File: config.mk
export PLATFORM = asap7
export DESIGN_NAME = imu_reset_sequencer_flat
export DESIGN_NICKNAME = d
export VERILOG_FILES = /design/src/rtl/imu_reset_sequencer_if.sv /design/src/rtl/imu_reset_sequencer.sv /design/src/flat_wrapper.sv
export SDC_FILE = /design/constraint.sdc
export NUM_CORES = 1
export LEC_CHECK = 0
export ABC_CLOCK_PERIOD_IN_PS = 720
export BUFFER_PORTS_ARGS = -buffer_cell BUFx4_ASAP7_75t_R
export CAP_MARGIN = 40
export CORE_MARGIN = 0.75
export CORE_UTILIZATION = 34
export CORNER = WC
export CTS_BUF_LIST = BUFx16f_ASAP7_75t_R
export CTS_CLUSTER_DIAMETER = 10
export DETAILED_ROUTE_END_ITERATION = 12
export HOLD_SLACK_MARGIN = 3.0
export PLACE_DENSITY = 0.56
export SLEW_MARGIN = 20
export SYNTH_ARGS = -nofsm -noshare
export SYNTH_HDL_FRONTEND = slang
export SYNTH_SLANG_ARGS = --single-unit
File: constraint.sdc
# times in ps, capacitances in fF
create_clock -name clk -period 720 [get_ports clk]
set_input_delay 72 -clock clk [delete_from_list [all_inputs] [get_ports clk]]
set_output_delay 72 -clock clk [all_outputs]
set_load 1 [all_outputs]
File: src/rtl/imu_reset_sequencer_if.sv
// -----------------------------------------------------------------------------
// imu_reset_sequencer_if
//
// Purpose: bundles the sensor-side and status signals of the multi-sensor
// BNO085 power-up sequencer so the sequencer and its neighbours can connect
// through a single port.
//
// Signals:
//   start        request to re-run the full power-up sequence (single cycle)
//   int_n        raw BNO085 INT pins, active low, asynchronous
//   imu_rst_n    BNO085 hardware reset pins, active low
//   ctrl_rst_n   per-channel reset to bno085_controller + spi_master, active low
//   ready        channel booted and released
//   timeout_err  channel failed to boot
//   busy         sequence in progress
//   cur_ch       channel currently being sequenced
//
// Modports:
//   master  the sequencer (drives resets and status)
//   slave   the board / requester side (drives start, returns int_n)
// -----------------------------------------------------------------------------
interface imu_reset_sequencer_if #(
    parameter int NUM_SENSORS = 2
);
    localparam int CH_W = (NUM_SENSORS > 1) ? $clog2(NUM_SENSORS) : 1;

    logic                   start;
    logic [NUM_SENSORS-1:0] int_n;
    logic [NUM_SENSORS-1:0] imu_rst_n;
    logic [NUM_SENSORS-1:0] ctrl_rst_n;
    logic [NUM_SENSORS-1:0] ready;
    logic [NUM_SENSORS-1:0] timeout_err;
    logic                   busy;
    logic [CH_W-1:0]        cur_ch;

    modport master (
        input  start,
        input  int_n,
        output imu_rst_n,
        output ctrl_rst_n,
        output ready,
        output timeout_err,
        output busy,
        output cur_ch
    );

    modport slave (
        output start,
        output int_n,
        input  imu_rst_n,
        input  ctrl_rst_n,
        input  ready,
        input  timeout_err,
        input  busy,
        input  cur_ch
    );
endinterface

File: src/rtl/imu_reset_sequencer.sv
// -----------------------------------------------------------------------------
// imu_reset_sequencer
//
// Purpose: powers up NUM_SENSORS BNO085 sensors one at a time in ascending
// channel order. For each channel it pulses the sensor hardware reset, waits
// (bounded) for the sensor to pull INT low, waits a settle delay and only then
// releases the matching controller/SPI-master reset. A channel whose sensor
// never signals boot is flagged in timeout_err and left with its controller
// held in reset; the sequence then moves on to the next channel.
//
// Ports:
//   clk    system clock
//   rst_n  synchronous active-low reset
//   bus    imu_reset_sequencer_if.master (start, int_n in; imu_rst_n,
//          ctrl_rst_n, ready, timeout_err, busy, cur_ch out)
//
// Build option:
//   IMU_RST_RETRY_EN  when defined, a timed-out channel is re-pulsed up to
//                     MAX_RETRY more times before timeout_err is raised.
//                     When undefined the first timeout is final and no retry
//                     counter exists.
// -----------------------------------------------------------------------------
module imu_reset_sequencer #(
    parameter int NUM_SENSORS    = 2,
    parameter int HOLD_CYCLES    = 300,
    parameter int TIMEOUT_CYCLES = 600000,
    parameter int SETTLE_CYCLES  = 6000000,
    parameter int MAX_RETRY      = 2
) (
    input  logic                   clk,
    input  logic                   rst_n,
    imu_reset_sequencer_if.master  bus
);

    localparam int CH_W     = (NUM_SENSORS > 1) ? $clog2(NUM_SENSORS) : 1;
    localparam int MAX_HT   = (HOLD_CYCLES > TIMEOUT_CYCLES) ? HOLD_CYCLES : TIMEOUT_CYCLES;
    localparam int MAX_CNT  = (MAX_HT > SETTLE_CYCLES) ? MAX_HT : SETTLE_CYCLES;
    localparam int CNT_W    = $clog2(MAX_CNT + 1);

    localparam logic [CNT_W-1:0] HOLD_LAST    = CNT_W'(HOLD_CYCLES - 1);
    localparam logic [CNT_W-1:0] TIMEOUT_LAST = CNT_W'(TIMEOUT_CYCLES - 1);
    localparam logic [CNT_W-1:0] SETTLE_LAST  = CNT_W'(SETTLE_CYCLES - 1);
    localparam logic [CH_W-1:0]  LAST_CH      = CH_W'(NUM_SENSORS - 1);

    // Reject unsupported channel counts or a negative retry budget at elaboration.
    if (NUM_SENSORS < 1 || NUM_SENSORS > 8 || MAX_RETRY < 0) begin : g_bad_params
        $error("imu_reset_sequencer: NUM_SENSORS must be 1..8 and MAX_RETRY >= 0");
    end

    typedef enum logic [2:0] {
        S_IDLE      = 3'd0,
        S_ASSERT    = 3'd1,
        S_WAIT_BOOT = 3'd2,
        S_SETTLE    = 3'd3,
        S_RELEASE   = 3'd4,
        S_DONE      = 3'd5
    } state_t;

    state_t                 state_r,       state_s;
    logic [CNT_W-1:0]       cnt_r,         cnt_s;
    logic [CH_W-1:0]        cur_ch_r,      cur_ch_s;
    logic [CH_W-1:0]        next_ch_s;
    logic [NUM_SENSORS-1:0] imu_rst_n_r,   imu_rst_n_s;
    logic [NUM_SENSORS-1:0] ctrl_rst_n_r,  ctrl_rst_n_s;
    logic [NUM_SENSORS-1:0] ready_r,       ready_s;
    logic [NUM_SENSORS-1:0] timeout_err_r, timeout_err_s;
    logic                   busy_r,        busy_s;
    logic                   advance_s;
    logic                   counting_s;
    logic [NUM_SENSORS-1:0] int_meta_r;
    logic [NUM_SENSORS-1:0] int_sync_r;

`ifdef IMU_RST_RETRY_EN
    localparam int RT_W = (MAX_RETRY > 0) ? $clog2(MAX_RETRY + 1) : 1;
    localparam logic [RT_W-1:0] RETRY_LIMIT = RT_W'(MAX_RETRY);
    logic [RT_W-1:0]        retry_r,       retry_s;
`endif

    // Two-flop synchroniser for the asynchronous INT pins; idles deasserted.
    always_ff @(posedge clk) begin
        if (!rst_n) begin
            int_meta_r <= {NUM_SENSORS{1'b1}};
            int_sync_r <= {NUM_SENSORS{1'b1}};
        end else begin
            int_meta_r <= bus.int_n;
            int_sync_r <= int_meta_r;
        end
    end

    // Next state, shared counter and next values of every registered output.
    always_comb begin
        state_s       = state_r;
        cur_ch_s      = cur_ch_r;
        next_ch_s     = cur_ch_r + CH_W'(1);
        imu_rst_n_s   = imu_rst_n_r;
        ctrl_rst_n_s  = ctrl_rst_n_r;
        ready_s       = ready_r;
        timeout_err_s = timeout_err_r;
        busy_s        = busy_r;
        advance_s     = 1'b0;
        counting_s    = 1'b0;
        cnt_s         = cnt_r;
`ifdef IMU_RST_RETRY_EN
        retry_s       = retry_r;
`endif

        case (state_r)
            S_IDLE: begin
                // Resets are already asserted from rst_n; start channel 0.
                state_s  = S_ASSERT;
                cur_ch_s = {CH_W{1'b0}};
                busy_s   = 1'b1;
            end

            S_ASSERT: begin
                counting_s = 1'b1;
                if (cnt_r == HOLD_LAST) begin
                    state_s               = S_WAIT_BOOT;
                    imu_rst_n_s[cur_ch_r] = 1'b1;
                end else begin
                    state_s = S_ASSERT;
                end
            end

            S_WAIT_BOOT: begin
                counting_s = 1'b1;
                // INT is tested first so it wins over a same-cycle timeout.
                if (!int_sync_r[cur_ch_r]) begin
                    state_s = S_SETTLE;
                end else if (cnt_r == TIMEOUT_LAST) begin
`ifdef IMU_RST_RETRY_EN
                    if (retry_r < RETRY_LIMIT) begin
                        retry_s               = retry_r + RT_W'(1);
                        state_s               = S_ASSERT;
                        imu_rst_n_s[cur_ch_r] = 1'b0;
                    end else begin
                        timeout_err_s[cur_ch_r] = 1'b1;
                        advance_s               = 1'b1;
                    end
`else
                    timeout_err_s[cur_ch_r] = 1'b1;
                    advance_s               = 1'b1;
`endif
                end else begin
                    state_s = S_WAIT_BOOT;
                end
            end

            S_SETTLE: begin
                counting_s = 1'b1;
                if (cnt_r == SETTLE_LAST) begin
                    state_s = S_RELEASE;
                end else begin
                    state_s = S_SETTLE;
                end
            end

            S_RELEASE: begin
                ctrl_rst_n_s[cur_ch_r] = 1'b1;
                ready_s[cur_ch_r]      = 1'b1;
                advance_s              = 1'b1;
            end

            S_DONE: begin
                if (bus.start) begin
                    state_s       = S_ASSERT;
                    cur_ch_s      = {CH_W{1'b0}};
                    imu_rst_n_s   = {NUM_SENSORS{1'b0}};
                    ctrl_rst_n_s  = {NUM_SENSORS{1'b0}};
                    ready_s       = {NUM_SENSORS{1'b0}};
                    timeout_err_s = {NUM_SENSORS{1'b0}};
                    busy_s        = 1'b1;
`ifdef IMU_RST_RETRY_EN
                    retry_s       = {RT_W{1'b0}};
`endif
                end else begin
                    state_s = S_DONE;
                end
            end

            default: begin
                state_s = S_IDLE;
            end
        endcase

        // Move on after a release or a final timeout; last channel ends the run.
        if (advance_s) begin
`ifdef IMU_RST_RETRY_EN
            retry_s = {RT_W{1'b0}};
`endif
            if (cur_ch_r == LAST_CH) begin
                state_s = S_DONE;
                busy_s  = 1'b0;
            end else begin
                state_s                = S_ASSERT;
                cur_ch_s               = next_ch_s;
                imu_rst_n_s[next_ch_s] = 1'b0;
            end
        end else begin
            state_s = state_s;
        end

        // One shared counter, cleared whenever a state is (re-)entered.
        if (state_s != state_r) begin
            cnt_s = {CNT_W{1'b0}};
        end else if (counting_s) begin
            cnt_s = cnt_r + CNT_W'(1);
        end else begin
            cnt_s = cnt_r;
        end
    end

    // State, counter and output registers with synchronous reset.
    always_ff @(posedge clk) begin
        if (!rst_n) begin
            state_r       <= S_IDLE;
            cnt_r         <= {CNT_W{1'b0}};
            cur_ch_r      <= {CH_W{1'b0}};
            imu_rst_n_r   <= {NUM_SENSORS{1'b0}};
            ctrl_rst_n_r  <= {NUM_SENSORS{1'b0}};
            ready_r       <= {NUM_SENSORS{1'b0}};
            timeout_err_r <= {NUM_SENSORS{1'b0}};
            busy_r        <= 1'b0;
`ifdef IMU_RST_RETRY_EN
            retry_r       <= {RT_W{1'b0}};
`endif
        end else begin
            state_r       <= state_s;
            cnt_r         <= cnt_s;
            cur_ch_r      <= cur_ch_s;
            imu_rst_n_r   <= imu_rst_n_s;
            ctrl_rst_n_r  <= ctrl_rst_n_s;
            ready_r       <= ready_s;
            timeout_err_r <= timeout_err_s;
            busy_r        <= busy_s;
`ifdef IMU_RST_RETRY_EN
            retry_r       <= retry_s;
`endif
        end
    end

    assign bus.imu_rst_n   = imu_rst_n_r;
    assign bus.ctrl_rst_n  = ctrl_rst_n_r;
    assign bus.ready       = ready_r;
    assign bus.timeout_err = timeout_err_r;
    assign bus.busy        = busy_r;
    assign bus.cur_ch      = cur_ch_r;

endmodule

File: src/flat_wrapper.sv
// flat-port wrapper written by rule: the top's interface ports become plain ports
module imu_reset_sequencer_flat 
#(
    parameter int NUM_SENSORS    = 2,
    parameter int HOLD_CYCLES    = 300,
    parameter int TIMEOUT_CYCLES = 600000,
    parameter int SETTLE_CYCLES  = 6000000,
    parameter int MAX_RETRY      = 2
)
  (clk, rst_n, bus_start, bus_int_n, bus_imu_rst_n, bus_ctrl_rst_n, bus_ready, bus_timeout_err, bus_busy, bus_cur_ch);
  imu_reset_sequencer_if #(.NUM_SENSORS(NUM_SENSORS)) bus_i ();
  input  logic clk;
  input  logic rst_n;
  input wire logic [$bits(bus_i.start)-1:0] bus_start;
  input wire logic [$bits(bus_i.int_n)-1:0] bus_int_n;
  output wire logic [$bits(bus_i.imu_rst_n)-1:0] bus_imu_rst_n;
  output wire logic [$bits(bus_i.ctrl_rst_n)-1:0] bus_ctrl_rst_n;
  output wire logic [$bits(bus_i.ready)-1:0] bus_ready;
  output wire logic [$bits(bus_i.timeout_err)-1:0] bus_timeout_err;
  output wire logic [$bits(bus_i.busy)-1:0] bus_busy;
  output wire logic [$bits(bus_i.cur_ch)-1:0] bus_cur_ch;
  assign bus_i.start = bus_start;
  assign bus_i.int_n = bus_int_n;
  assign bus_imu_rst_n = bus_i.imu_rst_n;
  assign bus_ctrl_rst_n = bus_i.ctrl_rst_n;
  assign bus_ready = bus_i.ready;
  assign bus_timeout_err = bus_i.timeout_err;
  assign bus_busy = bus_i.busy;
  assign bus_cur_ch = bus_i.cur_ch;
  imu_reset_sequencer #(.NUM_SENSORS(NUM_SENSORS), .HOLD_CYCLES(HOLD_CYCLES), .TIMEOUT_CYCLES(TIMEOUT_CYCLES), .SETTLE_CYCLES(SETTLE_CYCLES), .MAX_RETRY(MAX_RETRY)) u_core (.clk(clk), .rst_n(rst_n), .bus(bus_i));
endmodule
==> summary.md, run 1 <==
| Metric | Value |
|---|---|
| Run status | `finished clean` |
| PD cells | `3650 nW/um^2` |
| WP data required | `around 760 ps` |
| Tmin final | `610 ps` |
| Syn avg cell area | `about 0.13 um^2` |
| Starting Density | `between 30% and 40%` |
| Slew HR | `~56%` |
| First-pass GRT wire length | `between 800 and 900 um` |
| Sequential element share of the synthesized area | `between 30% and 40%` |
| Largest net degree at the start of global routing | `24` |
| Syn nets | `between 200 and 250` |
| Sink Count | `40` |
| M3 wire length | `236 um` |
| Maximum VDD drop | `about 1300 uV` |
| Top cell type's share of synthesized area | `38.9%` |
| Die ar. | `about 120 um^2` |
| Port Buffers | `14` |
| Crit path capture type | `flop` |
| Cts repair resizes | `0` |
| Final WL | `~500 um` |
| Worst hold path class | `in -> reg` |
| Startpoint Class | `flop` |
| # DRC | `0` |
| DRT iter0 DRCs | `40` |
| Post-DP HPWL | `360 um` |
| Pre-CTS setup slack | `between 100 and 150 ps` |
| Vias post-DR | `1918` |
| Skew-Pair Late Insertion Delay | `~56 ps` |
| Endpoints failing hold | `0` |
| M2 wire length | `between 200 and 250 um` |
| Part of the cycle the worst path needs | `a little over four fifths` |
| Final #Nets | `about 240` |
| Area delta synth->final | `15.0%` |
| Setup WS post-layout | `between 100 and 150 ps` |
| Ratio of cells with drive above 1 in the final layout | `32.8%` |
| Die X | `10.9 um` |
| Post-CTS setup buffers | `0` |
| Synth area leader | `DFFHQNx1` |
| Final core utilization | `40.2%` |
| Mapped Area | `roughly 30 um^2` |
| Max Clock Skew | `~3.2 ps` |
| Routed WL per cell | `~1.6 um` |
| Lkg Pwr | `478 nW` |
| Root buf cell | `BUFx16f` |
| Die height | `roughly 11 um` |
| Final setup fails | `0` |
| Total core area | `around 86 um^2` |
| Vias/cell | `6.33` |
| CTS max path bufs | `2` |
| Hold WS | `49.3 ps` |
| Grt total ovfl | `0` |
| Number of max-cap violations | `0` |
| Drt first pass iters | `4` |
| Synth area leaders | `DFFHQNx1 39%, XOR2x2 6.4%, AND3x1 5.5%` |
| CTS tree | `built` |
| Ys Warns | `1` |
| Slew Limit Fails | `0` |
| Highest Signal Layer | `M5` |
| H-tree lvl count | `2` |
| Routability cong. | `0.559` |
| RSZ-0062 raised after global routing | `no` |
| Final ANT Viol Nets | `0` |
| Fmax | `about 1.6 GHz` |
| GR Util All Layers | `5.39%` |
| Site row count | `34` |
| Critical path class | `reg -> reg` |
| Cell count after synthesis | `223` |
| Setup TNS | `0 ps` |
| ANT cells | `0` |
| Synth cell types | `33` |
| Critical Path AT | `~650 ps` |
| CTS Hold Bufs | `0` |
| CP max FO | `5` |
| M4 Wirelength | `24 um` |
| Clock-pin slew on the worst setup and hold paths | `between 15 and 20 ps` |
| Flop and latch count out of synthesis | `40` |
| Slew @ Worst Pin | `around 140 ps` |
| Number of buffers created by CTS | `5` |
| I/O pin cnt | `15` |
| Number of global-route vias before repair | `~1800` |
[critical path, cell delays in order, from the launching register on]
cell      delay (ps)
DFFHQNx1         100
OR2x2             50
OR5x2            100
OR5x2             96
OR4x2             87
OR4x1             65
XOR2x2            52
AND3x2            40
[metrics by stage]
stage               instance area [um^2]  cells  total power (W)
finish                              34.5    303         0.000126
global route                        34.5    303         0.000128
CTS                                 34.5    303         0.000126
detailed placement                  32.3    295        0.0000583
floorplan                           30.0    223        0.0000577
global placement                    32.3    295        0.0000583
[layout by cell type (no fill, tap or decap), types with 2 or more instances in the layout]
cell type and count:
XNOR2x2 4, OR3x1 18, INVx2 2, BUFx4 14, OA21x2 4, OAI21x1 8
NOR2x1 8, XOR2x2 12, INVx1 15, DFFHQNx1 40, AO21x1 4, NAND2x1 12
AND4x1 12, AND2x2 10, NOR3x1 2, OR2x2 10, BUFx16f 6, OR5x2 3
OR4x1 5, OR5x1 4, AOI21x1 7, AND3x1 19, AND4x2 2, AO32x1 2
OR4x2 2
[cell families (layout without fill, tap and decap cells)]
kind of cell | count (synthesis) | count (layout) | synth area share, %
buffers and inverters | 28 | 40 | 6.28
XOR/XNOR | 16 | 16 | 8.56
flip-flops | 40 | 40 | 38.9
AO/OA/AOI/OAI | 28 | 28 | 10.8
AND/OR/NAND/NOR | 111 | 111 | 35.5
[worst paths after layout]
kind / endpoint / cells past startpoint / startpoint / slack (ps)
min reg2reg: u_core.int_sync_r[1] / 1 / u_core.int_meta_r[1] / 68
min: u_core.int_sync_r[0] / 2 / rst_n / 49
max: u_core.cnt_r[22] / 7 / u_core.cnt_r[0] / 110
max reg2reg: u_core.cnt_r[22] / 7 / u_core.cnt_r[0] / 110
[cell usage after synthesis]
cell type and n:
NOR3x1 2, OR4x1 5, OR4x2 2, NOR2x1 8
XNOR2x2 4, INVx1 15, NAND2x1 12, AND4x2 2
DFFHQNx1 40, AO22x1 1, AND3x1 19, OA211x2 1
OR3x2 1, AO31x2 1, AO21x1 4, OAI21x1 8
BUFx2 6, XOR2x2 12, AO32x1 2, OR3x1 18
NAND3x1 1, AND4x1 12, OR2x2 10, BUFx3 1
OA21x2 4, INVx2 2, AND3x2 1, AOI21x1 7
OR5x2 3, OR5x1 4, AND2x2 10, AND2x4 1
BUFx6f 4
[where the power goes]
part | leakage [nW] | internal (W) | switching, W
clock | 45.6 | 0.0000461 | 0.0000227
sequential | 105 | 0.0000526 | 0.000000263
combinational | 328 | 0.00000172 | 0.00000194
[state kept, by name (all words and copies together) (netlist names)]
register	flops
u_core.cnt_r	23
u_core.bus.cur_ch	1
u_core.int_meta_r	2
u_core.bus.busy	1
u_core.bus.ready	2
u_core.state_r	3
u_core.bus.imu_rst_n	2
u_core.bus.timeout_err	2
u_core.bus.ctrl_rst_n	2
u_core.int_sync_r	2
[layer usage]
layer | up-vias | GRT usage, %
M1 | 802 | -
M2 | 1049 | 12.7
M3 | 56 | 10.6
M4 | 11 | 1.54
M5 | 0 | 1.25
M6 | 0 | 0
M7 | - | 0
[final cells by class]
cell class	count	area, um^2
Clock buffer	6	1.92
Inverter	17	0.773
Tap cell	68	1.98
Sequential cell	40	11.7
Fill cell	430	51.3
Timing Repair Buffer	15	1.50
Clock inverter	2	0.190
Multi-Input combinational cell	155	16.4
No activity file was read; power rests on OpenSTA's default activity.
==> run 2: changes to the inputs <==
--- a/config.mk
+++ b/config.mk
@@ -5,7 +5,7 @@
 export SDC_FILE = /design/constraint.sdc
 export NUM_CORES = 1
 export LEC_CHECK = 0
-export ABC_CLOCK_PERIOD_IN_PS = 720
+export ABC_CLOCK_PERIOD_IN_PS = 570
 export BUFFER_PORTS_ARGS = -buffer_cell BUFx4_ASAP7_75t_R
 export CAP_MARGIN = 40
 export CORE_MARGIN = 0.75
==> constraint.sdc (replaced) <==
# times in ps, capacitances in fF
create_clock -name clk -period 570 [get_ports clk]
set_input_delay 57 -clock clk [delete_from_list [all_inputs] [get_ports clk]]
set_output_delay 57 -clock clk [all_outputs]
set_load 1 [all_outputs]
==> run 2 against run 1 <==
Against the previous run: non-clock buffer count rose by 24; critical path depth did not move; clock skew fell by 0.33 ps; largest cell class unchanged; largest power group unchanged; highest routed layer unchanged.
==> summary.md, run 2 (synthesis gave the netlist of run 1 again) <==
| Metric | Value |
|---|---|
| CTS tree | `built (unchanged)` |
| Run status | `finished clean (unchanged)` |
| Largest net degree at the start of global routing | `24 (unchanged)` |
| Worst hold path class | `in -> reg (unchanged)` |
| Critical Path AT | `576 ps (was 646 ps)` |
| Slew Limit Fails | `0 (unchanged)` |
| Biggest regs | `u_core.cnt_r x23, u_core.state_r x3 (unchanged)` |
| Cts repair resizes | `0 (unchanged)` |
| Most common cell after layout, fill and taps aside | `DFFHQNx1 (unchanged)` |
| Fmax | `1.85 GHz (was 1.64 GHz)` |
| CP max FO | `5 (unchanged)` |
| Tmin final | `541 ps (was 610 ps)` |
| Worst Reg-to-Reg Cells | `7 (unchanged)` |
| Vias/cell | `6.03 (was 6.33)` |
| Startpoint Class | `flop (unchanged)` |
| Hold_sp | `rst_n (unchanged)` |
| Site row count | `34 (unchanged)` |
| Final ANT Viol Nets | `0 (unchanged)` |
| First-pass GRT wire length | `880 um (was 845 um)` |
| GR Util All Layers | `5.66% (was 5.39%)` |
| # DRC | `0 (unchanged)` |
| Drt first pass iters | `3 (was 4)` |
| Max reg flops | `23 (unchanged)` |
| Lkg Pwr | `509 nW (was 478 nW)` |
| Number of global-route vias before repair | `1920 (was 1830)` |
| PD cells | `4030 nW/um^2 (was 3650 nW/um^2)` |
| ANT cells | `0 (unchanged)` |
| Max Clock Skew | `2.84 ps (was 3.16 ps)` |
| Area delta synth->final | `19.7% (was 15.0%)` |
| Skew-Pair Late Insertion Delay | `55 ps (was 56 ps)` |
| Slew HR | `74.9% (was 56.4%)` |
| Total core area | `85.8 um^2 (unchanged)` |
| M2 wire length | `236 um (was 229 um)` |
| I/O pin cnt | `15 (unchanged)` |
| Critical path class | `reg -> reg (unchanged)` |
| Worst hold stages | `2 (unchanged)` |
| Clock-pin slew on the worst setup and hold paths | `14 ps (was 16 ps)` |
| Ratio of cells with drive above 1 in the final layout | `38.4% (was 32.8%)` |
| DRT iter0 DRCs | `28 (was 40)` |
| Sink Count | `40 (unchanged)` |
| Die ar. | `119 um^2 (unchanged)` |
| Critical-path cell list | `OR2x2 > OR5x2 > OR5x2 > OR4x2 > OR4x1 > XOR2x2 > AND3x2 (unchanged)` |
| Setup slack, reg-to-reg | `29 ps (was 110 ps)` |
| CTS max path bufs | `2 (unchanged)` |
| Vias post-DR | `1966 (was 1918)` |
| Worst path max stage delay | `87 ps (was 100 ps)` |
| Part of the cycle the worst path needs | `94.9% (was 84.8%)` |
| H-tree lvl count | `2 (unchanged)` |
| M4 Wirelength | `28 um (was 24 um)` |
| Final setup fails | `0 (unchanged)` |
| Worst r2r dst | `u_core.cnt_r[22] (unchanged)` |
| Post-CTS setup buffers | `0 (unchanged)` |
| Starting Density | `34.9% (unchanged)` |
| CTS Hold Bufs | `0 (unchanged)` |
| Number of max-cap violations | `0 (unchanged)` |
| Finished Layout Cells | `326 (was 303)` |
| Largest register by flop count | `u_core.cnt_r (unchanged)` |
| Filler instances | `430 (unchanged)` |
| Routability cong. | `0.549 (was 0.559)` |
| Crit-path slowest cell | `OR5x2 (was DFFHQNx1)` |
| Setup TNS | `0 ps (unchanged)` |
| Hold-critical path endpoint | `u_core.int_sync_r[0] (unchanged)` |
| Port Buffers | `14 (unchanged)` |
| Grt total ovfl | `0 (unchanged)` |
| Placed cells | `319 (was 295)` |
| WP data required | `605 ps (was 755 ps)` |
| Crit path capture type | `flop (unchanged)` |
| M3 wire length | `249 um (was 236 um)` |
| RSZ-0062 raised after global routing | `no (unchanged)` |
| Worst Setup SP | `u_core.cnt_r[0] (unchanged)` |
| Final WL | `522 um (was 498 um)` |
| Routed WL per cell | `1.60 um (was 1.64 um)` |
| Most frequent cells in the layout | `40 x DFFHQNx1, 24 x BUFx2, 19 x AND3x1, 18 x OR3x1, 16 x INVx1 (was 40 x DFFHQNx1, 19 x AND3x1, 18 x OR3x1, 15 x INVx1, 14 x BUFx4)` |
| Die X | `10.9 um (unchanged)` |
| Die height | `10.9 um (unchanged)` |
| Post-DP HPWL | `401 um (was 360 um)` |
| Maximum VDD drop | `1330 uV (was 1280 uV)` |
| Highest Signal Layer | `M5 (unchanged)` |
| Final core utilization | `41.8% (was 40.2%)` |
| Slew @ Worst Pin | `80.4 ps (was 139 ps)` |
| Final #Nets | `263 (was 239)` |
| Number of buffers created by CTS | `5 (unchanged)` |
| Root buf cell | `BUFx16f (unchanged)` |
| Endpoints failing hold | `0 (unchanged)` |
| Critical path's most frequent cell | `OR5x2 (unchanged)` |
| Worst reg2reg startpoint | `u_core.cnt_r[0] (unchanged)` |
[run 2: cell count changes in the layout (fill, tap and decap cells not counted)]
cell / change
INVx3: -1
INVx1: +1
INVx2: +1
BUFx2: +23
INVx6: -1
BUFx16f: -1
BUFx6f: +1
[run 2: worst max-delay path by stage]
stage,to,slack [ps],cells past startpoint
floorplan,u_core.cnt_r[22],-16,7
global placement,u_core.cnt_r[22],27,7
CTS,u_core.cnt_r[22],29,7
finish,u_core.cnt_r[22],29,7
detailed placement,u_core.cnt_r[22],24,7
global route,u_core.cnt_r[18],15,9
[run 2: stage by stage]
| step | power (W) | instance area [um^2] | hold WS (ps) | worst slack [ps] |
|---|---|---|---|---|
| global placement | 0.0000740 | 34.2 | 67.6 | 27.3 |
| global route | 0.000148 | 35.9 | 35.7 | 14.6 |
| finish | 0.000145 | 35.9 | 37.0 | 29.1 |
| detailed placement | 0.0000740 | 34.2 | 68.1 | 24.3 |
| floorplan | 0.0000728 | 30.0 | 67.4 | -15.5 |
| CTS | 0.000145 | 35.9 | 36.2 | 28.7 |
[run 2: critical path, delay by kind of cell, from the launching register on]
kind | cells | cell delay [ps]
AND/OR/NAND/NOR | 6 | 393
flip-flops | 1 | 77
XOR/XNOR | 1 | 51
[run 2: metal layers]
layer	track usage, %	vias to the layer above
M1	-	849
M2	13.1	1046
M3	11.0	62
M4	1.84	9
M5	1.53	0
M6	0	0
M7	0	-
[run 2: power breakdown]
group | internal, W | switching, W
clock | 0.0000478 | 0.0000242
combinational | 0.00000251 | 0.00000257
sequential | 0.0000666 | 0.000000295
total | 0.000117 | 0.0000271
[run 2: area by class of cell]
class                   count  area [um^2]  share of cell area, %
well taps                  68         1.98                   5.53
multi-input cells         155         16.4                   45.8
clock buffers               5         1.60                   4.47
repair buffers             39         3.32                   9.27
inverters                  17        0.773                   2.15
flip-flops and latches     40         11.7                   32.5
clock inverters             2        0.102                  0.285
==> run 3: changes to the inputs <==
--- a/config.mk
+++ b/config.mk
@@ -8,6 +8,8 @@
 export ABC_CLOCK_PERIOD_IN_PS = 570
 export BUFFER_PORTS_ARGS = -buffer_cell BUFx4_ASAP7_75t_R
 export CAP_MARGIN = 40
+export CELL_PAD_IN_SITES_DETAIL_PLACEMENT = 1
+export CELL_PAD_IN_SITES_GLOBAL_PLACEMENT = 1
 export CORE_MARGIN = 0.75
 export CORE_UTILIZATION = 34
 export CORNER = WC
@@ -15,7 +17,7 @@
 export CTS_CLUSTER_DIAMETER = 10
 export DETAILED_ROUTE_END_ITERATION = 12
 export HOLD_SLACK_MARGIN = 3.0
-export PLACE_DENSITY = 0.56
+export PLACE_DENSITY = 0.65
 export SLEW_MARGIN = 20
 export SYNTH_ARGS = -nofsm -noshare
 export SYNTH_HDL_FRONTEND = slang
==> run 3 against run 2 <==
Against the previous run: sequential power hardly changed; sequential share of layout area is 0.13 points lower; combinational power is 1% higher; final cell count is 0.61% higher; count of clock-buffer cells in the layout stayed put; die area stayed put; register-to-register slack worse by 3 ps; critical path type unchanged; critical endpoint unchanged.
==> summary.md, run 3 (synthesis gave the netlist of run 1 again) <==
| Metric | Value |
|---|---|
| Run status | `finished clean (unchanged)` |
| Final #Nets | `265 (was 263)` |
| Worst hold stages | `2 (unchanged)` |
| GR Util All Layers | `6.06% (was 5.66%)` |
| Grt total ovfl | `0 (unchanged)` |
| Finished Layout Cells | `328 (was 326)` |
| Crit-path leading delay family | `simple AND/OR/NAND/NOR gates (unchanged)` |
| Post-DP HPWL | `422 um (was 401 um)` |
| Tmin final | `544 ps (was 541 ps)` |
| Routed WL per cell | `1.70 um (was 1.60 um)` |
| Max reg flops | `23 (unchanged)` |
| Sink Count | `40 (unchanged)` |
| Fmax | `1.84 GHz (was 1.85 GHz)` |
| Critical Path AT | `579 ps (was 576 ps)` |
| Final ANT Viol Nets | `0 (unchanged)` |
| Worst Reg-to-Reg Cells | `7 (unchanged)` |
| Most common cell after layout, fill and taps aside | `DFFHQNx1 (unchanged)` |
| Hold_sp | `rst_n (unchanged)` |
| WP data required | `605 ps (about the same)` |
| Lkg Pwr | `512 nW (was 509 nW)` |
| Slew HR | `74.4% (was 74.9%)` |
| Crit path capture type | `flop (unchanged)` |
| Max Clock Skew | `3.37 ps (was 2.84 ps)` |
| I/O pin cnt | `15 (unchanged)` |
| Critical path class | `reg -> reg (unchanged)` |
| CP max FO | `5 (unchanged)` |
| First-pass GRT wire length | `922 um (was 880 um)` |
| Final WL | `558 um (was 522 um)` |
| Number of buffers created by CTS | `5 (unchanged)` |
| Hold WS | `36.9 ps (was 37.0 ps)` |
| Worst r2r dst | `u_core.cnt_r[22] (unchanged)` |
| DRT iter0 DRCs | `40 (was 28)` |
| ANT cells | `0 (unchanged)` |
| Ratio of cells with drive above 1 in the final layout | `38.8% (was 38.4%)` |
| Port Buffers | `14 (unchanged)` |
| Worst path max stage delay | `88 ps (was 87 ps)` |
| Setup slack, reg-to-reg | `26 ps (was 29 ps)` |
| Slew Limit Fails | `0 (unchanged)` |
| Biggest regs | `u_core.cnt_r x23, u_core.state_r x3 (unchanged)` |
| Root buf cell | `BUFx16f (unchanged)` |
| Startpoint Class | `flop (unchanged)` |
| Total power | `0.000145 W (about the same)` |
| Slew @ Worst Pin | `82.0 ps (was 80.4 ps)` |
| H-tree lvl count | `2 (unchanged)` |
| Starting Density | `34.9% (unchanged)` |
| Crit-path slowest cell | `OR5x2 (unchanged)` |
| Number of max-cap violations | `0 (unchanged)` |
| Die X | `10.9 um (unchanged)` |
| Filler instances | `543 (was 430)` |
| Total core area | `85.8 um^2 (unchanged)` |
| Final setup fails | `0 (unchanged)` |
| Post-CTS setup buffers | `0 (unchanged)` |
| Most frequent cells in the layout | `40 x DFFHQNx1, 26 x BUFx2, 19 x AND3x1, 18 x OR3x1, 16 x INVx1 (was 40 x DFFHQNx1, 24 x BUFx2, 19 x AND3x1, 18 x OR3x1, 16 x INVx1)` |
| Vias post-DR | `2066 (was 1966)` |
| Part of the cycle the worst path needs | `95.5% (was 94.9%)` |
| Worst reg2reg startpoint | `u_core.cnt_r[0] (unchanged)` |
| CTS tree | `built (unchanged)` |
| Largest net degree at the start of global routing | `24 (unchanged)` |
| Skew-Pair Late Insertion Delay | `56 ps (was 55 ps)` |
| Routability cong. | `0.562 (was 0.549)` |
| Die ar. | `119 um^2 (unchanged)` |
| Hold-critical path endpoint | `u_core.int_sync_r[0] (unchanged)` |
| CTS Hold Bufs | `0 (unchanged)` |
| Largest register by flop count | `u_core.cnt_r (unchanged)` |
| Cts repair resizes | `0 (unchanged)` |
| CP bufs+invs | `0 (unchanged)` |
| Area delta synth->final | `20.2% (was 19.7%)` |
| Vias/cell | `6.30 (was 6.03)` |
| Number of global-route vias before repair | `1958 (was 1920)` |
| Critical-path cell list | `OR2x2 > OR5x2 > OR5x2 > OR4x2 > OR4x1 > XOR2x2 > AND3x2 (unchanged)` |
| Drt first pass iters | `2 (was 3)` |
| # DRC | `0 (unchanged)` |
| Clock-pin slew on the worst setup and hold paths | `15 ps (was 14 ps)` |
| Placed cells | `321 (was 319)` |
| RSZ-0062 raised after global routing | `no (unchanged)` |
| Critical path's most frequent cell | `OR5x2 (unchanged)` |
| Worst hold path class | `in -> reg (unchanged)` |
| Endpoints failing hold | `0 (unchanged)` |
| Site row count | `34 (unchanged)` |
| CTS max path bufs | `2 (unchanged)` |
| PD cells | `4030 nW/um^2 (about the same)` |
| Die height | `10.9 um (unchanged)` |
| Maximum VDD drop | `1380 uV (was 1330 uV)` |
run 3: cell types whose count changed in the layout (fill, tap and decap cells not counted):
cell,delta
BUFx2,+2
run 3: area by class of cell:
type | count | area [um^2] | area share, %
Multi-Input combinational cell | 155 | 16.4 | 45.6
Sequential cell | 40 | 11.7 | 32.4
Timing Repair Buffer | 41 | 3.47 | 9.64
Tap cell | 68 | 1.98 | 5.51
Clock buffer | 5 | 1.60 | 4.45
Inverter | 17 | 0.773 | 2.15
Clock inverter | 2 | 0.102 | 0.283
run 3: per-stage QoR:
stage          setup TNS, ps  instance area (um^2)  utilization, %  setup WS, ps
2_1_floorplan          -15.5                  30.0               -         -15.5
6_report                   0                  36.0            42.0          25.9
5_1_grt                    0                  36.0            42.0          12.0
3_3_place_gp               0                  34.3            40.0          26.6
4_1_cts                    0                  36.0            42.0          25.6
3_5_place_dp               0                  34.3            40.0          21.8
run 3: routing by layer:
layer / GRT usage [%] / part of all wire, % / routed length (um) / up-vias
M1: - / - / - / 853
M2: 13.7 / 44 / 247 / 1135
M6: 0 / 0 / 0 / 0
M4: 1.57 / 5.0 / 28 / 11
M5: 1.95 / 2.0 / 11 / 0
M7: 0 / 0 / 0 / -
M3: 12.1 / 49 / 271 / 67
run 3: how the worst max path moves through the flow:
| stage | endpoint | slack, ps | from | depth (start not counted) |
|---|---|---|---|---|
| 4_1_cts | u_core.cnt_r[22] | 26 | u_core.cnt_r[0] | 7 |
| 5_1_grt | u_core.cnt_r[18] | 12 | u_core.cnt_r[10] | 9 |
| 2_1_floorplan | u_core.cnt_r[22] | -16 | u_core.cnt_r[0] | 7 |
| 3_3_place_gp | u_core.cnt_r[22] | 27 | u_core.cnt_r[0] | 7 |
| 6_report | u_core.cnt_r[22] | 26 | u_core.cnt_r[0] | 7 |
| 3_5_place_dp | u_core.cnt_r[22] | 22 | u_core.cnt_r[0] | 7 |
run 3: worst reg2reg max path, stage delays in order, from the launching register on:
cell      delay [ps]
DFFHQNx1          77
OR2x2             44
OR5x2             83
OR5x2             89
OR4x2             78
OR4x1             64
XOR2x2            51
AND3x2            38
run 3: power by group:
part | switching [W] | internal (W)
Combinational | 0.00000263 | 0.00000251
Sequential | 0.000000287 | 0.0000666
Clock | 0.0000248 | 0.0000478
